This run uses the IHP SG13G2 PDK with a modified .lib file. The gates' delay, capacitance and power values were changed, so the results differ from those of the original IHP SG13G2. The other PDK files (.lef, .gds, wire RC) are unchanged.

--- config.mk ---
export PLATFORM = ihp-sg13g2
export DESIGN_NAME = riscv_regfile_access
export DESIGN_NICKNAME = d
export VERILOG_FILES = /design/src/rtl/riscv_regfile_access.sv
export SDC_FILE = /design/constraint.sdc
export NUM_CORES = 1
export LEC_CHECK = 0
export BUFFER_PORTS_ARGS = -buffer_cell sg13g2_buf_2
export CORE_MARGIN = 30
export CORE_UTILIZATION = 49
export DETAILED_ROUTE_END_ITERATION = 7
export LIB_FILES = /design/modified/sg13g2_stdcell_typ_1p20V_25C.lib
export PLACE_DENSITY = 0.93
export SYNTH_ARGS = -nofsm -noshare
export SYNTH_HDL_FRONTEND = slang
export SYNTH_SLANG_ARGS = --single-unit
--- constraint.sdc ---
create_clock -name Clk -period 2.15 [get_ports Clk]
set_input_delay 0.43 -clock Clk [delete_from_list [all_inputs] [get_ports Clk]]
set_output_delay 0.43 -clock Clk [all_outputs]
set_load 0.02 [all_outputs]
--- src/rtl/riscv_regfile_access.sv ---
// Register-file access initiator: decodes rs1/rs2/rd, fetches operands through a registered-read
// register file and forwards writebacks. Define WB_BYPASS_EN to forward conflicting writes instead of re-reading.
module riscv_regfile_access #(
    parameter int unsigned REG_WIDTH = 32,
    parameter int unsigned REG_DEPTH = 32,
    parameter int unsigned ADDR_W    = $clog2(REG_DEPTH)
) (
    input  logic                 Clk,
    input  logic                 Rst,
    input  logic                 Instr_valid,
    output logic                 Instr_ready,
    input  logic [31:0]          Instr,
    output logic                 Op_valid,
    input  logic                 Op_ready,
    output logic [REG_WIDTH-1:0] Op_A,
    output logic [REG_WIDTH-1:0] Op_B,
    output logic [ADDR_W-1:0]    Op_rd,
    input  logic                 Wb_valid,
    input  logic [ADDR_W-1:0]    Wb_addr,
    input  logic [REG_WIDTH-1:0] Wb_data,
    output logic [ADDR_W-1:0]    Rf_Addr1,
    output logic [ADDR_W-1:0]    Rf_Addr2,
    output logic [ADDR_W-1:0]    Rf_Addr3,
    output logic                 Rf_Regwrite,
    output logic [REG_WIDTH-1:0] Rf_Inputs,
    input  logic [REG_WIDTH-1:0] Rf_RD1,
    input  logic [REG_WIDTH-1:0] Rf_RD2
);

    typedef enum logic [1:0] {IDLE, ISSUE, WAIT, HOLD} state_t;

    state_t               r_state;
    state_t               w_state_nxt;
    logic [ADDR_W-1:0]    r_addr1;
    logic [ADDR_W-1:0]    r_addr2;
    logic [ADDR_W-1:0]    r_rd;
    logic [REG_WIDTH-1:0] r_op_a;
    logic [REG_WIDTH-1:0] r_op_b;
    logic                 r_op_valid;
    logic                 r_fwd1;
    logic                 r_fwd2;
`ifdef WB_BYPASS_EN
    logic [REG_WIDTH-1:0] r_fwd_d1;
    logic [REG_WIDTH-1:0] r_fwd_d2;
`endif
    logic                 w_regwrite;
    logic                 w_conf1;
    logic                 w_conf2;
    logic                 w_accept;
    logic                 w_capture;
    logic [REG_WIDTH-1:0] w_op_a;
    logic [REG_WIDTH-1:0] w_op_b;
    logic                 w_unused_instr;

    assign w_regwrite  = Wb_valid && (Wb_addr != '0);
    assign Rf_Regwrite = w_regwrite;
    assign Rf_Addr3    = Wb_addr;
    assign Rf_Inputs   = Wb_data;

    assign Rf_Addr1 = r_addr1;
    assign Rf_Addr2 = r_addr2;
    assign Op_rd    = r_rd;
    assign Op_A     = r_op_a;
    assign Op_B     = r_op_b;
    assign Op_valid = r_op_valid;

    assign w_unused_instr = ^{Instr[31:25], Instr[14:12], Instr[6:0]};

    // A write to a latched nonzero source register makes the in-flight read stale.
    assign w_conf1 = w_regwrite && (Wb_addr == r_addr1) && (r_addr1 != '0);
    assign w_conf2 = w_regwrite && (Wb_addr == r_addr2) && (r_addr2 != '0);

    assign Instr_ready = (r_state == IDLE) && Rst;
    assign w_accept    = Instr_valid && Instr_ready;

    always_comb begin
        w_state_nxt = r_state;
        w_capture   = 1'b0;
        w_op_a      = '0;
        w_op_b      = '0;
`ifdef WB_BYPASS_EN
        if (r_addr1 != '0) w_op_a = w_conf1 ? Wb_data : (r_fwd1 ? r_fwd_d1 : Rf_RD1);
        if (r_addr2 != '0) w_op_b = w_conf2 ? Wb_data : (r_fwd2 ? r_fwd_d2 : Rf_RD2);
`else
        if (r_addr1 != '0) w_op_a = Rf_RD1;
        if (r_addr2 != '0) w_op_b = Rf_RD2;
`endif
        case (r_state)
            IDLE:  if (w_accept) w_state_nxt = ISSUE;
            ISSUE: w_state_nxt = WAIT;
            WAIT: begin
`ifdef WB_BYPASS_EN
                w_capture   = 1'b1;
                w_state_nxt = HOLD;
`else
                // ISSUE conflicts are remembered in the forward flags and retried here.
                if (r_fwd1 || r_fwd2 || w_conf1 || w_conf2) begin
                    w_state_nxt = ISSUE;
                end else begin
                    w_capture   = 1'b1;
                    w_state_nxt = HOLD;
                end
`endif
            end
            HOLD:    if (Op_ready) w_state_nxt = IDLE;
            default: w_state_nxt = IDLE;
        endcase
    end

    always_ff @(posedge Clk or negedge Rst) begin
        if (!Rst) begin
            r_state    <= IDLE;
            r_addr1    <= '0;
            r_addr2    <= '0;
            r_rd       <= '0;
            r_op_a     <= '0;
            r_op_b     <= '0;
            r_op_valid <= 1'b0;
            r_fwd1     <= 1'b0;
            r_fwd2     <= 1'b0;
`ifdef WB_BYPASS_EN
            r_fwd_d1   <= '0;
            r_fwd_d2   <= '0;
`endif
        end else begin
            r_state <= w_state_nxt;
            if (w_accept) begin
                r_addr1 <= ADDR_W'(Instr[19:15]);
                r_addr2 <= ADDR_W'(Instr[24:20]);
                r_rd    <= ADDR_W'(Instr[11:7]);
            end
            if (r_state == ISSUE) begin
                r_fwd1   <= w_conf1;
                r_fwd2   <= w_conf2;
`ifdef WB_BYPASS_EN
                r_fwd_d1 <= Wb_data;
                r_fwd_d2 <= Wb_data;
`endif
            end
            if (w_capture) begin
                r_op_a     <= w_op_a;
                r_op_b     <= w_op_b;
                r_op_valid <= 1'b1;
            end else if ((r_state == HOLD) && Op_ready) begin
                r_op_valid <= 1'b0;
            end
        end
    end

endmodule

--- ihp-sg13g2_excerpts/config.mk ---
# Excerpt of ihp-sg13g2/config.mk
# A value set with ?= is a default, which the design's own settings replace.
export DONT_USE_CELLS += \
sg13g2_lgcp_1 \
sg13g2_sighold \
sg13g2_slgcp_1 \
sg13g2_dfrbp_2
export MIN_ROUTING_LAYER    ?= Metal2
export MAX_ROUTING_LAYER    ?= Metal5
--- ihp-sg13g2_excerpts/tech.lef ---
# Excerpt of ihp-sg13g2/lef/sg13g2_tech.lef
LAYER Metal2
  TYPE ROUTING ;
  DIRECTION VERTICAL ;
  PITCH 0.48 ;
  WIDTH 0.20 ;
END Metal2
LAYER Metal3
  TYPE ROUTING ;
  DIRECTION HORIZONTAL ;
  PITCH 0.42 ;
  WIDTH 0.20 ;
END Metal3
LAYER Metal4
  TYPE ROUTING ;
  DIRECTION VERTICAL ;
  PITCH 0.48 ;
  WIDTH 0.20 ;
END Metal4
LAYER Metal5
  TYPE ROUTING ;
  DIRECTION HORIZONTAL ;
  PITCH 0.42 ;
  WIDTH 0.20 ;
END Metal5
# Excerpt of ihp-sg13g2/lef/sg13g2_stdcell.lef
SITE CoreSite
  CLASS CORE ;
  SIZE 0.48 BY 3.78 ;
END CoreSite
--- ihp-sg13g2_excerpts/setRC.tcl ---
# Excerpt of ihp-sg13g2/setRC.tcl
# Resistance in kohm and capacitance in pF, per um of wire. Final timing uses extracted values instead.
set_layer_rc -layer Metal2 -resistance 2.53519E-03 -capacitance 1.69121E-04
set_layer_rc -layer Metal3 -resistance 1.54329E-03 -capacitance 1.82832E-04
set_layer_rc -layer Metal4 -resistance 6.31424E-04 -capacitance 1.66454E-04
set_layer_rc -layer Metal5 -resistance 6.84051E-04 -capacitance 8.57431E-05
set_wire_rc -signal -resistance 2.07259E-03 -capacitance 1.73072E-04
set_wire_rc -clock -resistance 2.48603E-03 -capacitance 1.44812E-04
--- ihp-sg13g2_excerpts/modified/cells.lib ---
/* Modified .lib (not the original IHP SG13G2 values) */
/* An excerpt, not the whole library; the values are the modified ones that the flow read. Cells:
   for some kinds of gate, the type with the most total area after synthesis of the first run. Some
   cells of the worst setup path after synthesis of the first run are included. Delay tables are
   given for some arcs of that path, cut to the rows and columns near its slews and loads. Further
   tables are examples, with their first few index points only. Other cells, attributes and tables
   are omitted. */
/* /design/modified/sg13g2_stdcell_typ_1p20V_25C.lib (modified) */
library (sg13g2_stdcell_typ_1p20V_25C) {
  delay_model : table_lookup;
  capacitive_load_unit (1,pf);
  leakage_power_unit : "1pW";
  time_unit : "1ns";
  voltage_unit : "1V";
  nom_voltage : 1.2;
  power_lut_template (POWER_7x7ds1) {
    variable_1 : input_transition_time;
    variable_2 : total_output_net_capacitance;
  }
  lu_table_template (TIMING_DELAY_7x7ds1) {
    variable_1 : input_net_transition;
    variable_2 : total_output_net_capacitance;
  }
  power_lut_template (passive_POWER_7x1ds1) {
    variable_1 : input_transition_time;
  }
  cell (sg13g2_a22oi_1) {
    area : 10.8486;
    cell_leakage_power : 216.629;
    pin (Y) {
      direction : "output";
      function : "!((A1*A2)+(B1*B2))";
      timing () {
        related_pin : "A1";
        timing_sense : negative_unate;
        timing_type : combinational;
        cell_rise (TIMING_DELAY_7x7ds1) {
          index_1 ("0.0186, 0.0966");
          index_2 ("0.001, 0.0234, 0.039");
          values ( \
            "0.045964, 0.157717, 0.23438", \
            "0.0697238, 0.186028, 0.263007" \
          );
        }
      }
    }
    pin (A1) {
      direction : "input";
      capacitance : 0.00297947;
    }
    pin (A2) {
      direction : "input";
      capacitance : 0.00297186;
    }
    pin (B1) {
      direction : "input";
      capacitance : 0.00291636;
    }
    pin (B2) {
      direction : "input";
      capacitance : 0.00289477;
    }
  }
  cell (sg13g2_and2_1) {
    area : 9.072;
    cell_leakage_power : 173.389;
    pin (X) {
      direction : "output";
      function : "(A*B)";
      timing () {
        related_pin : "A";
        timing_sense : positive_unate;
        timing_type : combinational;
        cell_rise (TIMING_DELAY_7x7ds1) {
          index_1 ("0.0186, 0.0966, 0.174");
          index_2 ("0.001, 0.0234, 0.039");
          values ( \
            "0.0411044, 0.0837508, 0.110847", \
            "0.0610621, 0.104312, 0.131361", \
            "0.0741588, 0.117921, 0.14511" \
          );
        }
      }
    }
    pin (A) {
      direction : "input";
      capacitance : 0.00259341;
    }
    pin (B) {
      direction : "input";
      capacitance : 0.00258684;
    }
  }
  cell (sg13g2_buf_1) {
    area : 7.2576;
    cell_leakage_power : 168.785;
    pin (X) {
      direction : "output";
      function : "A";
      timing () {
        related_pin : "A";
        timing_sense : positive_unate;
        timing_type : combinational;
        cell_rise (TIMING_DELAY_7x7ds1) {
          index_1 ("0.0186, 0.0966, 0.174");
          index_2 ("0.001, 0.0234, 0.039");
          values ( \
            "0.0293235, 0.0680358, 0.0937457", \
            "0.0489548, 0.0880445, 0.113796", \
            "0.0612349, 0.10076, 0.126462" \
          );
        }
      }
    }
    pin (A) {
      direction : "input";
      capacitance : 0.00239919;
    }
  }
  cell (sg13g2_dfrbpq_1) {
    area : 48.9888;
    cell_leakage_power : 556.462;
    pin (Q) {
      direction : "output";
      function : "IQ";
      timing () {
        related_pin : "CLK";
        timing_sense : non_unate;
        timing_type : rising_edge;
        cell_rise (TIMING_DELAY_7x7ds1) {
          index_1 ("0.0186, 0.0966, 0.174");
          index_2 ("0.001, 0.0234, 0.039");
          values ( \
            "0.109418, 0.155089, 0.18541", \
            "0.135718, 0.181791, 0.212194", \
            "0.153686, 0.199675, 0.23007" \
          );
        }
      }
    }
    pin (CLK) {
      direction : "input";
      capacitance : 0.00218805;
      internal_power () {
        rise_power (passive_POWER_7x1ds1) {
          index_1 ("0.0186, 0.0966, 0.174");
          values ( \
            "0.0146922, 0.0141785, 0.0142136" \
          );
        }
      }
    }
    pin (D) {
      direction : "input";
      capacitance : 0.0011215;
    }
    pin (RESET_B) {
      direction : "input";
      capacitance : 0.00401846;
    }
    ff (IQ,IQN) {
      clear : "RESET_B'";
      clocked_on : "CLK";
      next_state : "D";
    }
  }
  cell (sg13g2_inv_1) {
    area : 5.4432;
    cell_leakage_power : 56.7029;
    pin (Y) {
      direction : "output";
      function : "!(A)";
      timing () {
        related_pin : "A";
        timing_sense : negative_unate;
        timing_type : combinational;
        cell_fall (TIMING_DELAY_7x7ds1) {
          index_1 ("0.0186, 0.0966");
          index_2 ("0.001, 0.0234, 0.039");
          values ( \
            "0.0163047, 0.0591615, 0.0874186", \
            "0.032541, 0.096637, 0.127495" \
          );
        }
      }
    }
    pin (A) {
      direction : "input";
      capacitance : 0.00332624;
    }
  }
  cell (sg13g2_mux2_1) {
    area : 18.144;
    cell_leakage_power : 386.752;
    pin (X) {
      direction : "output";
      function : "(!S*A0)+(S*A1)";
      timing () {
        related_pin : "A0";
        timing_sense : positive_unate;
        timing_type : combinational;
        cell_rise (TIMING_DELAY_7x7ds1) {
          index_1 ("0.0186, 0.0966");
          index_2 ("0.001, 0.0234");
          values ( \
            "0.0419918, 0.0795274", \
            "0.0608677, 0.0985802" \
          );
        }
      }
      internal_power () {
        related_pin : "S";
        rise_power (POWER_7x7ds1) {
          index_1 ("0.0186, 0.0966, 0.174");
          index_2 ("0.001, 0.0234, 0.039");
          values ( \
            "0.012889, 0.0134295, 0.0134685", \
            "0.0127593, 0.0132724, 0.0133553", \
            "0.012715, 0.0131275, 0.013215" \
          );
        }
      }
    }
    pin (A0) {
      direction : "input";
      capacitance : 0.00261372;
    }
    pin (A1) {
      direction : "input";
      capacitance : 0.00271153;
    }
    pin (S) {
      direction : "input";
      capacitance : 0.00474729;
    }
  }
  cell (sg13g2_nand2_1) {
    area : 7.2576;
    cell_leakage_power : 126.743;
    pin (Y) {
      direction : "output";
      function : "!(A*B)";
    }
    pin (A) {
      direction : "input";
      capacitance : 0.00282821;
    }
    pin (B) {
      direction : "input";
      capacitance : 0.00291856;
    }
  }
  cell (sg13g2_nand2b_1) {
    area : 9.072;
    pin (Y) {
      direction : "output";
      function : "!(!A_N*B)";
      timing () {
        related_pin : "A_N";
        timing_sense : positive_unate;
        timing_type : combinational;
        cell_rise (TIMING_DELAY_7x7ds1) {
          index_1 ("0.0186, 0.0966, 0.174");
          index_2 ("0.001, 0.0234, 0.039");
          values ( \
            "0.0401092, 0.0905235, 0.124035", \
            "0.0657896, 0.116643, 0.150299", \
            "0.0819857, 0.133305, 0.166907" \
          );
        }
      }
    }
    pin (A_N) {
      direction : "input";
      capacitance : 0.00219734;
    }
    pin (B) {
      direction : "input";
      capacitance : 0.00296486;
    }
  }
  cell (sg13g2_nor2b_1) {
    area : 9.072;
    cell_leakage_power : 153.704;
    pin (Y) {
      direction : "output";
      function : "!(A+!B_N)";
      timing () {
        related_pin : "B_N";
        timing_sense : positive_unate;
        timing_type : combinational;
        cell_rise (TIMING_DELAY_7x7ds1) {
          index_1 ("0.0186, 0.0966");
          index_2 ("0.001, 0.0234");
          values ( \
            "0.0639826, 0.180847", \
            "0.0938318, 0.210917" \
          );
        }
      }
      internal_power () {
        related_pin : "B_N";
        rise_power (POWER_7x7ds1) {
          index_1 ("0.0186, 0.0966, 0.174");
          index_2 ("0.001, 0.0234, 0.039");
          values ( \
            "0.00567559, 0.00589316, 0.00587763", \
            "0.00554599, 0.00582448, 0.00594634", \
            "0.00550261, 0.0057584, 0.00576728" \
          );
        }
      }
    }
    pin (A) {
      direction : "input";
      capacitance : 0.003362;
    }
    pin (B_N) {
      direction : "input";
      capacitance : 0.00260582;
    }
  }
  cell (sg13g2_nor4_2) {
    area : 21.7728;
    pin (Y) {
      direction : "output";
      function : "!(A+B+C+D)";
      timing () {
        related_pin : "A";
        timing_sense : negative_unate;
        timing_type : combinational;
        cell_rise (TIMING_DELAY_7x7ds1) {
          index_1 ("0.0186, 0.0966");
          index_2 ("0.001, 0.0468");
          values ( \
            "0.0989716, 0.343641", \
            "0.121627, 0.366787" \
          );
        }
      }
    }
    pin (A) {
      direction : "input";
      capacitance : 0.00662271;
    }
    pin (B) {
      direction : "input";
      capacitance : 0.00657473;
    }
    pin (C) {
      direction : "input";
      capacitance : 0.00652287;
    }
    pin (D) {
      direction : "input";
      capacitance : 0.00636407;
    }
  }
  cell (sg13g2_o21ai_1) {
    area : 9.072;
    cell_leakage_power : 89.9144;
    pin (Y) {
      direction : "output";
      function : "!((A1+A2)*B1)";
      timing () {
        related_pin : "A1";
        timing_sense : negative_unate;
        timing_type : combinational;
        cell_rise (TIMING_DELAY_7x7ds1) {
          index_1 ("0.0186, 0.0966");
          index_2 ("0.001, 0.0234, 0.039");
          values ( \
            "0.046789, 0.156539, 0.231689", \
            "0.0667438, 0.179222, 0.25457" \
          );
        }
      }
    }
    pin (A1) {
      direction : "input";
      capacitance : 0.00306811;
    }
    pin (A2) {
      direction : "input";
      capacitance : 0.00303995;
    }
    pin (B1) {
      direction : "input";
      capacitance : 0.00292076;
    }
  }
  cell (sg13g2_xor2_1) {
    area : 14.5152;
    cell_leakage_power : 144.157;
    pin (X) {
      direction : "output";
      function : "(A^B)";
      timing () {
        related_pin : "A";
        timing_sense : non_unate;
        timing_type : combinational;
        cell_rise (TIMING_DELAY_7x7ds1) {
          index_1 ("0.0186, 0.0966");
          index_2 ("0.001, 0.0234, 0.039");
          values ( \
            "0.0346485, 0.112494, 0.165809", \
            "0.0515304, 0.132023, 0.185512" \
          );
        }
      }
    }
    pin (A) {
      direction : "input";
      capacitance : 0.00448131;
    }
    pin (B) {
      direction : "input";
      capacitance : 0.00400578;
    }
  }
}
Results with the modified .lib:
======== Word-level counts from Yosys, hierarchy flattened ========
Cells that the tools add are included.
operators by class
  eq/ne operators ......................... 7
  mux-type cells .......................... 10
  reductions and logical operators ........ 17
operator list
  operator              count
  $mux W32              2
  $reduce_bool A5 Y1    3
  $eq A5 B5 Y1          2
  $logic_and A1 B1 Y1   8
  $pmux W2 S4           1
  $mux W2               3
  $eq A2 B2 Y1 const B  2
  $mux W1               4
  $ne A2 B2 Y1 const B  2
  $logic_or A1 B1 Y1    3
  $eq A2 B1 Y1 const B  1
  $logic_not A2 Y1      1
  $reduce_and A2 Y1     1
  $reduce_bool A2 Y1    1
storage, ports and cells
  register bits after elaboration ......... 84
  word-level logic and storage cells ...... 43

======== Longest topological paths before layout ========
Gate-level depths: netlist of the first run.
  word-level depth ........................ 9
  depth in mapped cells ................... 8
  mapped depth without buffers ............ 6

======== Worst setup path after synthesis of the first run ========
No wires, ideal clock.
  path kind ............................... input to output
  start point ............................. input port Wb_addr[2]
  end point ............................... output port Rf_Regwrite
  arrival ................................. 0.751 ns
  required time ........................... 1.720 ns
  path slack .............................. 0.969 ns
  stages on the path ...................... 4
  buffers on the path ..................... 0
  cell sequence ........................... nor4_2 > nor2b_1 > nand2b_1 > inv_1
on the way
  cells in the longest elaborated chain, start to end .. 2
ends and longest elaborated chain
  item                 RTL line  text
  start: declaration   19        input logic [ADDR_W-1:0] Wb_addr,
  $reduce_bool A5 Y1   55        assign w_regwrite = Wb_valid && (Wb_addr != '0);
  $logic_and A1 B1 Y1  55
  end: declaration     24        output logic Rf_Regwrite,
No other way between the ends.

======== Final worst setup path of the first run ========
Ends and elaborated chain as after synthesis.

======== Cells and area after synthesis of the first run, for the excerpt's cell types ========
instances and area
  cell type        count  area (um2)
  dfrbpq_1         84     4115.1
  mux2_1           79     1433.4
  nor2b_1          65     589.7
  buf_1            45     326.6
  xor2_1           10     145.2
  o21ai_1          6      54.4
  nand2_1          6      43.5
  nor4_2           1      21.8
  and2_1           2      18.1
  inv_1            3      16.3
  a22oi_1          1      10.8
  nand2b_1         1      9.1
  other types (8)  20     406.4
  all cells        323    7190.4

======== Cell delays on the worst setup path before layout of the first run ========
No wires, ideal clock.
launch
  path kind ............................... input to output
  arrival at the input port ............... 0.4300 ns
arc by arc
  cell type  arc       edges         input transition (ns)  load (pF)  arc delay (ns)
  nor4_2     A to Y    fall to rise  0.0000                 0.0026     0.1023
  nor2b_1    B_N to Y  rise to rise  0.0754                 0.0022     0.0921
  nand2b_1   A_N to Y  rise to rise  0.0341                 0.0065     0.0577
  inv_1      A to Y    rise to fall  0.0304                 0.0256     0.0688
at the end point
  arrival ................................. 0.7510 ns
  required time ........................... 1.7200 ns
  path slack .............................. 0.9690 ns

Results with the modified .lib:
==> run metrics, run 1 <==
fin crit share=60.93%; Yosys warnings=1; WP data arrival=a little under 0.9 ns; final setup TNS=0 ns; Area after DPL=0.008441 mm2; run status=finished, violations left; final WL=~17000 um; die height=approximately 180 um; max-fanout violation count=1; CP Capture Type=output pin; Initial Util=slightly above 50%; R2R depth=7; Mapped Cells=323; antenna viol nets, final=0; vias in the first global route=approximately 3000; # fillers=685; worst slack, placed=about 0.74 ns; DPL Wire Length=14680 um; final hold vios=0; Vias=2831; Layout Skew=0.004001 ns; post-cts resize count=0; flops & latches, synth=between 80 and 90; violated checks=max-fanout violations; HP Start=Op_B[3]; via/cell ratio=5.562; core area=0.01412 mm2; H-tree levels=4; Final min period=1.310 ns; GRT Residual Overflow=0; reg-to-reg critical path endpoint=Op_B[0]; CTS Sinks=84; required time worst endpoint=1.72 ns; Synth Net Count=461; FMAX=763.4 MHz; flop2flop setup slack=1.10 ns; register area share after synthesis=57.23%; CP Launch Type=input port; Slew HR=89.00%; Max-Cap Viols=0; worst hold stages=1; worst-margin pin slew=0.2759 ns; Hold Path Sink=Op_B[3]; syn_area_per_cell=between 20 and 25 um2; Hold-fix buffers, CTS=0; PwrDens=around 940 mW/mm2; Final Max Tran Viols=0; first-pass GRT wire length=between 20000 and 30000 um; LEAKAGE=524.0 nW; R2R Path Start=Rf_Addr1[1]; port buffer count=175; register clock-pin slew on the reported worst setup and hold paths=approximately 0.020 ns; Max VDD drop=9597 uV; IO Pins=~260; Unique masters post-synth=20; drt pass-1 iters=4; Final Instance Area=a little under 0.009 mm2; final setup fails=0; antenna diode instance count=0; largest net degree at the start of global routing=17; Worst Hold Class=flip-flop to flip-flop; Post-CTS Setup Bufs=0; die area=0.03281 mm2; Rows=31; Max FO, Critical Path=4; total track usage=7.042%; Synth-to-Final Area Change=24.05%; Final #Nets=637; initial DRC count=120; Placer Congestion=approximately 0.60; WL/cell=34.19 um; Longest Clk Path Bufs=2; worst setup margin=0.8400 ns; antenna violations before repair=0; critical path type=input port to output pin; RSZ-0062 raised after global routing=false; CTS tree=done; total CTS buffers=17; share of cells above drive strength 1=roughly two fifths; Die X=roughly 180 um; Synth Cell Area=0.007190 mm2; Tapcells=0; DR DRC count=0; Worst-Skew Late Latency=0.19 ns; root buf cell=buf_4
==> kinds of logic after synthesis <==
family	after synthesis	synth area share [%]
buffers and inverters	56	8.529
XOR/XNOR	10	2.019
multiplexers	79	19.93
flip-flops	84	57.23
AND/OR/NAND/NOR	87	11.38
AO/OA/AOI/OAI	7	0.9079
==> critical path, cell delays in order <==
cell      delay [ns]
buf_2           0.05
nor4_2          0.12
nor2b_1         0.10
nand2b_1        0.07
inv_1           0.05
buf_2           0.07
==> how the worst max path moves through the flow <==
stage / slack, ns / cells after the start / from / endpoint
2_1_floorplan: 0.97 / 4 / Wb_addr[2] / Rf_Regwrite
3_3_place_gp: 0.74 / 8 / Wb_addr[0] / Op_A[24]
3_5_place_dp: 0.74 / 8 / Wb_addr[0] / Op_B[1]
4_1_cts: 0.83 / 6 / Wb_addr[2] / Rf_Regwrite
5_1_grt: 0.79 / 6 / Wb_addr[2] / Rf_Regwrite
6_report: 0.84 / 6 / Wb_addr[2] / Rf_Regwrite
==> synthesized netlist by cell type <==
library cell / instances / share of area, %
dfrbpq_1: 84 / 57
mux2_1: 79 / 20
nor2b_1: 65 / 8.2
buf_1: 45 / 4.5
xor2_1: 10 / 2.0
nand2_1: 6 / 0.61
o21ai_1: 6 / 0.76
buf_16: 5 / 3.2
buf_4: 3 / 0.61
inv_1: 3 / 0.23
nor4_1: 3 / 0.45
and2_1: 2 / 0.25
nand3_1: 2 / 0.25
nor2_1: 2 / 0.20
nor2b_2: 2 / 0.35
nor3_2: 2 / 0.45
a22oi_1: 1 / 0.15
and3_1: 1 / 0.18
nand2b_1: 1 / 0.13
nor4_2: 1 / 0.30
==> flip-flops by register name, indices dropped and copies added, names as in the netlist <==
signal	flops
Rf_Addr1	5
r_fwd2	1
r_state	2
Op_valid	1
Op_A	32
Rf_Addr2	5
Op_rd	5
r_fwd1	1
Op_B	32
==> through the flow <==
step,power [W],hold slack (ns),utilization [%],cells
floorplan,0.006660,0.1796,-,323
global placement,0.007305,0.1874,59.79,480
detailed placement,0.007405,0.1937,59.79,480
CTS,0.008435,0.1978,63.18,509
global route,0.008691,0.2019,63.18,509
finish,0.008355,0.1960,63.18,509
==> cell type report <==
class,instances,area [um2],share of cell area (%)
Multi-Input combinational cell,183,2462,27.60
Sequential cell,84,4115,46.14
Timing Repair Buffer,210,1847,20.71
Clock buffer,29,479.0,5.370
Inverter,3,16.33,0.1831
==> metal layers <==
metal   global-route usage (%)  wire [um]
Metal5                       0          0
Metal4                  0.1460        143
Metal3                   10.38       7252
Metal2                   18.56      10010
==> layout by cell type (no fill, tap or decap) <==
cell,instances
a22oi_1,1
and2_1,2
and3_1,1
buf_1,44
buf_2,178
buf_4,1
buf_8,16
dfrbpq_1,84
inv_1,3
mux2_1,79
nand2_1,6
nand2b_1,1
nand3_1,2
nor2_1,2
nor2b_1,65
nor2b_2,2
nor3_2,2
nor4_1,3
nor4_2,1
o21ai_1,6
xor2_1,10
==> power by group <==
part | internal (W) | switching (W) | total, W
clock | 0.000625 | 0.000377 | 0.00100
sequential | 0.00429 | 0.000299 | 0.00459
combinational | 0.00156 | 0.00120 | 0.00276
total | 0.00648 | 0.00188 | 0.00836
Power figures use the tool's default switching activity.
==> inputs of run 2 (changes only) <==
Settings changed: CORE_UTILIZATION 49 to 41, PLACE_DENSITY 0.93 to 0.83.
Clock period 2.15 ns to 1.2 ns, I/O delays scaled along.
Results with the modified .lib:
==> run metrics, run 2 (synthesis results as in run 1) <==
Longest Clk Path Bufs=2; HP Start=Op_ready; RSZ-0062 raised after global routing=false; worst hold stages=2; Final min period=0.9193 ns; R2R Path Start=Rf_Addr1[1]; Die X=192.4 um; sw frac=22.24%; drt pass-1 iters=4; most common cell after layout, fill and taps aside=buf_2; initial DRC count=105; sequential share of power=54.5%; antenna violations before repair=0; # fillers=936; die height=between 150 and 200 um; Final Instance Area=0.009012 mm2; IO Pins=257; fin crit share=76.61%; Non-Filler Instances=about 510; Hold Path Sink=r_state[0]; Critical path origin=Wb_addr[2]; first-pass GRT wire length=roughly 25000 um; DPL Wire Length=14700 um; Synth-to-Final Area Change=25.33%; CP Cell Sequence=buf_2 -> nor4_2 -> nor2b_1 -> nand2b_1 -> inv_1 -> buf_2; final setup fails=0; DR DRC count=0; required time worst endpoint=around 0.96 ns; root buf cell=buf_4; Max VDD drop=11030 uV; Slew HR=91.21%; Initial Util=between 40 and 50%; CP most frequent cell=buf_2; vias in the first global route=3129; die area=between 0.03 and 0.04 mm2; antenna diode instance count=0; Final #Nets=642; Comb power frac=33.5%; max incr delay on CP=0.12 ns; WP data arrival=0.68 ns; FF/Latch Area=a little over 0.004 mm2; Max FO, Critical Path=4; Clk network pwr share=between 10% and 20%; Tapcells=0; Switch Pwr=0.003350 W; antenna viol nets, final=0; max-fanout violation count=1; Max-Cap Viols=0; LEAKAGE=744.6 nW; Worst Hold Class=input port to flip-flop; Area after DPL=0.008533 mm2; worst-margin pin slew=0.2203 ns; Vias=2795; Multi-input gate area=0.002462 mm2; Worst-Skew Late Latency=0.19 ns; register clock-pin slew on the reported worst setup and hold paths=0.02 ns; Post-CTS Setup Bufs=0; GRT Residual Overflow=0; reg-to-reg critical path endpoint=Op_B[29]; total CTS buffers=17; Placer Congestion=0.5610; slowest CP cell=nor4_2; R2R depth=8; CP Capture Type=output pin; Rows=34; core area=0.01696 mm2; Layout Skew=0.006488 ns; largest net degree at the start of global routing=17; run status=finished, violations left; PwrDens=roughly 1700 mW/mm2; final hold vios=0; H-tree levels=4; WL/cell=between 30 and 40 um; most frequent cells in the layout=178 x buf_2, 84 x dfrbpq_1, 79 x mux2_1; CTS Sinks=84; Hold-fix buffers, CTS=0; final WL=17360 um; post-cts resize count=0; final setup TNS=0 ns; Final Max Tran Viols=0; violated checks=max-fanout violations; critical path type=input port to output pin; FMAX=1088 MHz; share of cells above drive strength 1=approximately two fifths; CTS tree=done; via/cell ratio=roughly 5.4; internal cell power=0.01171 W; port buffer count=175; Cells after DPL=485; CP Launch Type=input port; total track usage=6.182%; flop2flop setup slack=0.35 ns
run 2: changes by cell type in the layout (fill, tap and decap cells not counted):
cell | before | now
buf_4 | 1 | 2
buf_1 | 44 | 45
buf_8 | 16 | 19
run 2: how the worst max path moves through the flow:
stage | end | slack, ns | cells after the start
after floorplan | Op_A[23] | 0.38 | 8
after global placement | Op_B[8] | 0.22 | 9
after detailed placement | Op_B[29] | 0.21 | 9
after CTS | Rf_Regwrite | 0.28 | 6
after global routing | Rf_Regwrite | 0.23 | 6
final | Rf_Regwrite | 0.28 | 6
run 2: power groups by stage:
stage,Sequential (W),Combinational [W],Clock (W)
CTS,0.00824,0.00514,0.00185
finish,0.00821,0.00504,0.00181
floorplan,0.00887,0.00306,0
detailed placement,0.00824,0.00514,0
global placement,0.00819,0.00505,0
global route,0.00833,0.00540,0.00194
run 2: worst max-delay path, delay by kind of cell:
family / cells / cell delay [ns]
buffers and inverters: 3 / 0.15
and+or+nand+nor: 3 / 0.29
run 2: through the flow:
step                      hold slack (ns)  power (W)  util [%]  setup slack, ns
after floorplan                    0.1796    0.01193         -           0.3810
after detailed placement           0.1930    0.01339     50.30           0.2090
after global placement             0.1884    0.01325     50.30           0.2232
after CTS                          0.1340    0.01523     53.12           0.2776
after global routing               0.1244    0.01567     53.12           0.2269
final                              0.1438    0.01506     53.12           0.2807
run 2: per-layer routing:
layer / up-vias / wire [um] / track usage (%) / share of wire (%)
Metal3: 30 / 7521 / 9.740 / 43
Metal4: 0 / 97 / 0.1447 / 0.56
Metal5: - / 0 / 0 / 0
Metal2: 1287 / 9740 / 15.47 / 56
Metal1: 1478 / - / - / -
run 2: cell type report:
cell class                      count  area share, %
Multi-Input combinational cell    183          27.32
Clock buffer                       29          5.315
Sequential cell                    84          45.66
Timing Repair Buffer              215          21.52
Inverter                            3         0.1812
==> inputs of run 3 (changes only) <==
Clock period 1.2 ns to 0.8 ns, I/O delays scaled along.
Results with the modified .lib:
==> run metrics, run 3 (synthesis results as in run 1) <==
root buf cell=buf_4; Worst Hold Class=input port to flip-flop; RSZ-0062 raised after global routing=true; FF/Latch Area=around 0.0041 mm2; flop2flop setup slack=between 0.008 and 0.009 ns; CP Capture Type=flip-flop; Worst-Skew Late Latency=around 0.19 ns; most common cell after layout, fill and taps aside=buf_2; Max-Cap Viols=0; required time worst endpoint=0.91 ns; Cells after DPL=503; Die X=192.4 um; H-tree levels=4; Hold Path Sink=r_state[0]; GRT Residual Overflow=0; worst slack, placed=-0.1835 ns; DR WL Metal3=~7600 um; antenna diode instance count=0; CTS Sinks=84; final setup TNS=0 ns; vias in the first global route=3122; register clock-pin slew on the reported worst setup and hold paths=~0.02 ns; Max FO, Critical Path=6; Vias=~2800; die height=192.4 um; Final #Nets=670; antenna viol nets, final=0; Layout Skew=0.003088 ns; largest net degree at the start of global routing=17; HP Start=Op_ready; Placer Congestion=0.5601; # fillers=870; initial DRC count=84; Initial Util=approximately 42%; core area=0.01696 mm2; run status=finished, violations left; FMAX=between 1000 and 1500 MHz; Final Instance Area=0.009669 mm2; slowest CP cell=dfrbpq_2; Tapcells=0; fin crit share=98.89%; Max VDD drop=approximately 17000 uV; final hold vios=0; worst setup margin=0.008867 ns; share of cells above drive strength 1=approximately 42%; antenna violations before repair=0; Non-Filler Instances=542; Final Max Tran Viols=0; IO Pins=between 200 and 300; die area=0.03703 mm2; DR DRC count=0; CP delay by family, top=buffers and inverters; CP Launch Type=flip-flop; most frequent cells in the layout=180 x buf_2, 82 x dfrbpq_1, 79 x mux2_1; total track usage=6.238%; via/cell ratio=roughly 5.3; PwrDens=2503 mW/mm2; max-fanout violation count=1; max incr delay on CP=0.12 ns; R2R Path Start=Rf_Addr2[4]; CP Cell Sequence=xor2_1 -> nor3_2 -> a22oi_1 -> o21ai_1 -> buf_4 -> buf_1 -> buf_8 -> mux2_1; final WL=between 15000 and 20000 um; Synth-to-Final Area Change=34.47%; reg-to-reg critical path endpoint=Op_B[24]; drt pass-1 iters=6; Hold-fix buffers, CTS=0; worst hold stages=2; port buffer count=roughly 180; total CTS buffers=17; worst-margin pin slew=0.1226 ns; WP data arrival=0.90 ns; Bufs and invs on worst path=3; Metal2 WL=~10000 um; Final min period=0.7911 ns; first-pass GRT wire length=24640 um; Longest Clk Path Bufs=2; critical path type=flip-flop to flip-flop; final setup fails=0; CTS tree=done; LEAKAGE=around 720 nW; Rows=34; violated checks=max-fanout violations; R2R depth=8; Area after DPL=0.008753 mm2; DPL Wire Length=14830 um; Slew HR=95.11%; WL Metal4=173 um; Multi-input gate area=0.002471 mm2; WL/cell=32.88 um
[run 3: changes by cell type in the layout (fill, tap and decap cells not counted), sizes merged]
cell  before  now
buf      244  272
[run 3: worst max-delay path by stage]
stage	cells after the start	slack [ns]	end	from
final	8	0.009	Op_B[24]	Rf_Addr2[4]
after global placement	8	-0.06	Op_A[26]	Wb_addr[1]
after global routing	8	-0.05	Op_B[0]	Rf_Addr2[4]
after detailed placement	9	-0.18	Op_B[22]	Wb_addr[1]
after CTS	8	-0.003	Op_A[30]	Rf_Addr2[4]
after floorplan	8	0.05	Op_A[23]	Rf_Addr2[0]
[run 3: what timing repair did]
action | CTS | global route
pin swaps | 3 | 2
hold endpoints to repair | 0 | 0
endpoints found under the setup margin | 51 | 62
gates resized for setup | 12 | 26
setup buffers | 4 | 8
[run 3: power by group]
group	switching [W]	total [W]	internal (W)
Sequential	0.000756	0.0123	0.0115
Combinational	0.00355	0.00920	0.00565
Clock	0.00103	0.00270	0.00168
[run 3: per-stage QoR]
stage	total power, W	hold WS (ns)	util (%)
floorplan	0.01790	0.1796	-
global placement	0.02021	0.1878	51.55
detailed placement	0.02045	0.1941	51.59
CTS	0.02356	0.05140	55.07
global route	0.02515	0.04710	56.99
finish	0.02420	0.06259	56.99
[run 3: area by class of cell]
type / count / area share, %
Clock buffer: 29 / 4.954
Inverter: 3 / 0.1877
Multi-Input combinational cell: 183 / 25.56
Sequential cell: 84 / 42.60
Timing Repair Buffer: 243 / 26.70
[run 3: layer usage]
| metal | track usage (%) | share of wire [%] | vias up |
|---|---|---|---|
| Metal1 | - | - | 1545 |
| Metal2 | 15.57 | 56 | 1267 |
| Metal3 | 9.862 | 43 | 37 |
| Metal4 | 0.1447 | 0.97 | 0 |
| Metal5 | 0 | 0 | - |
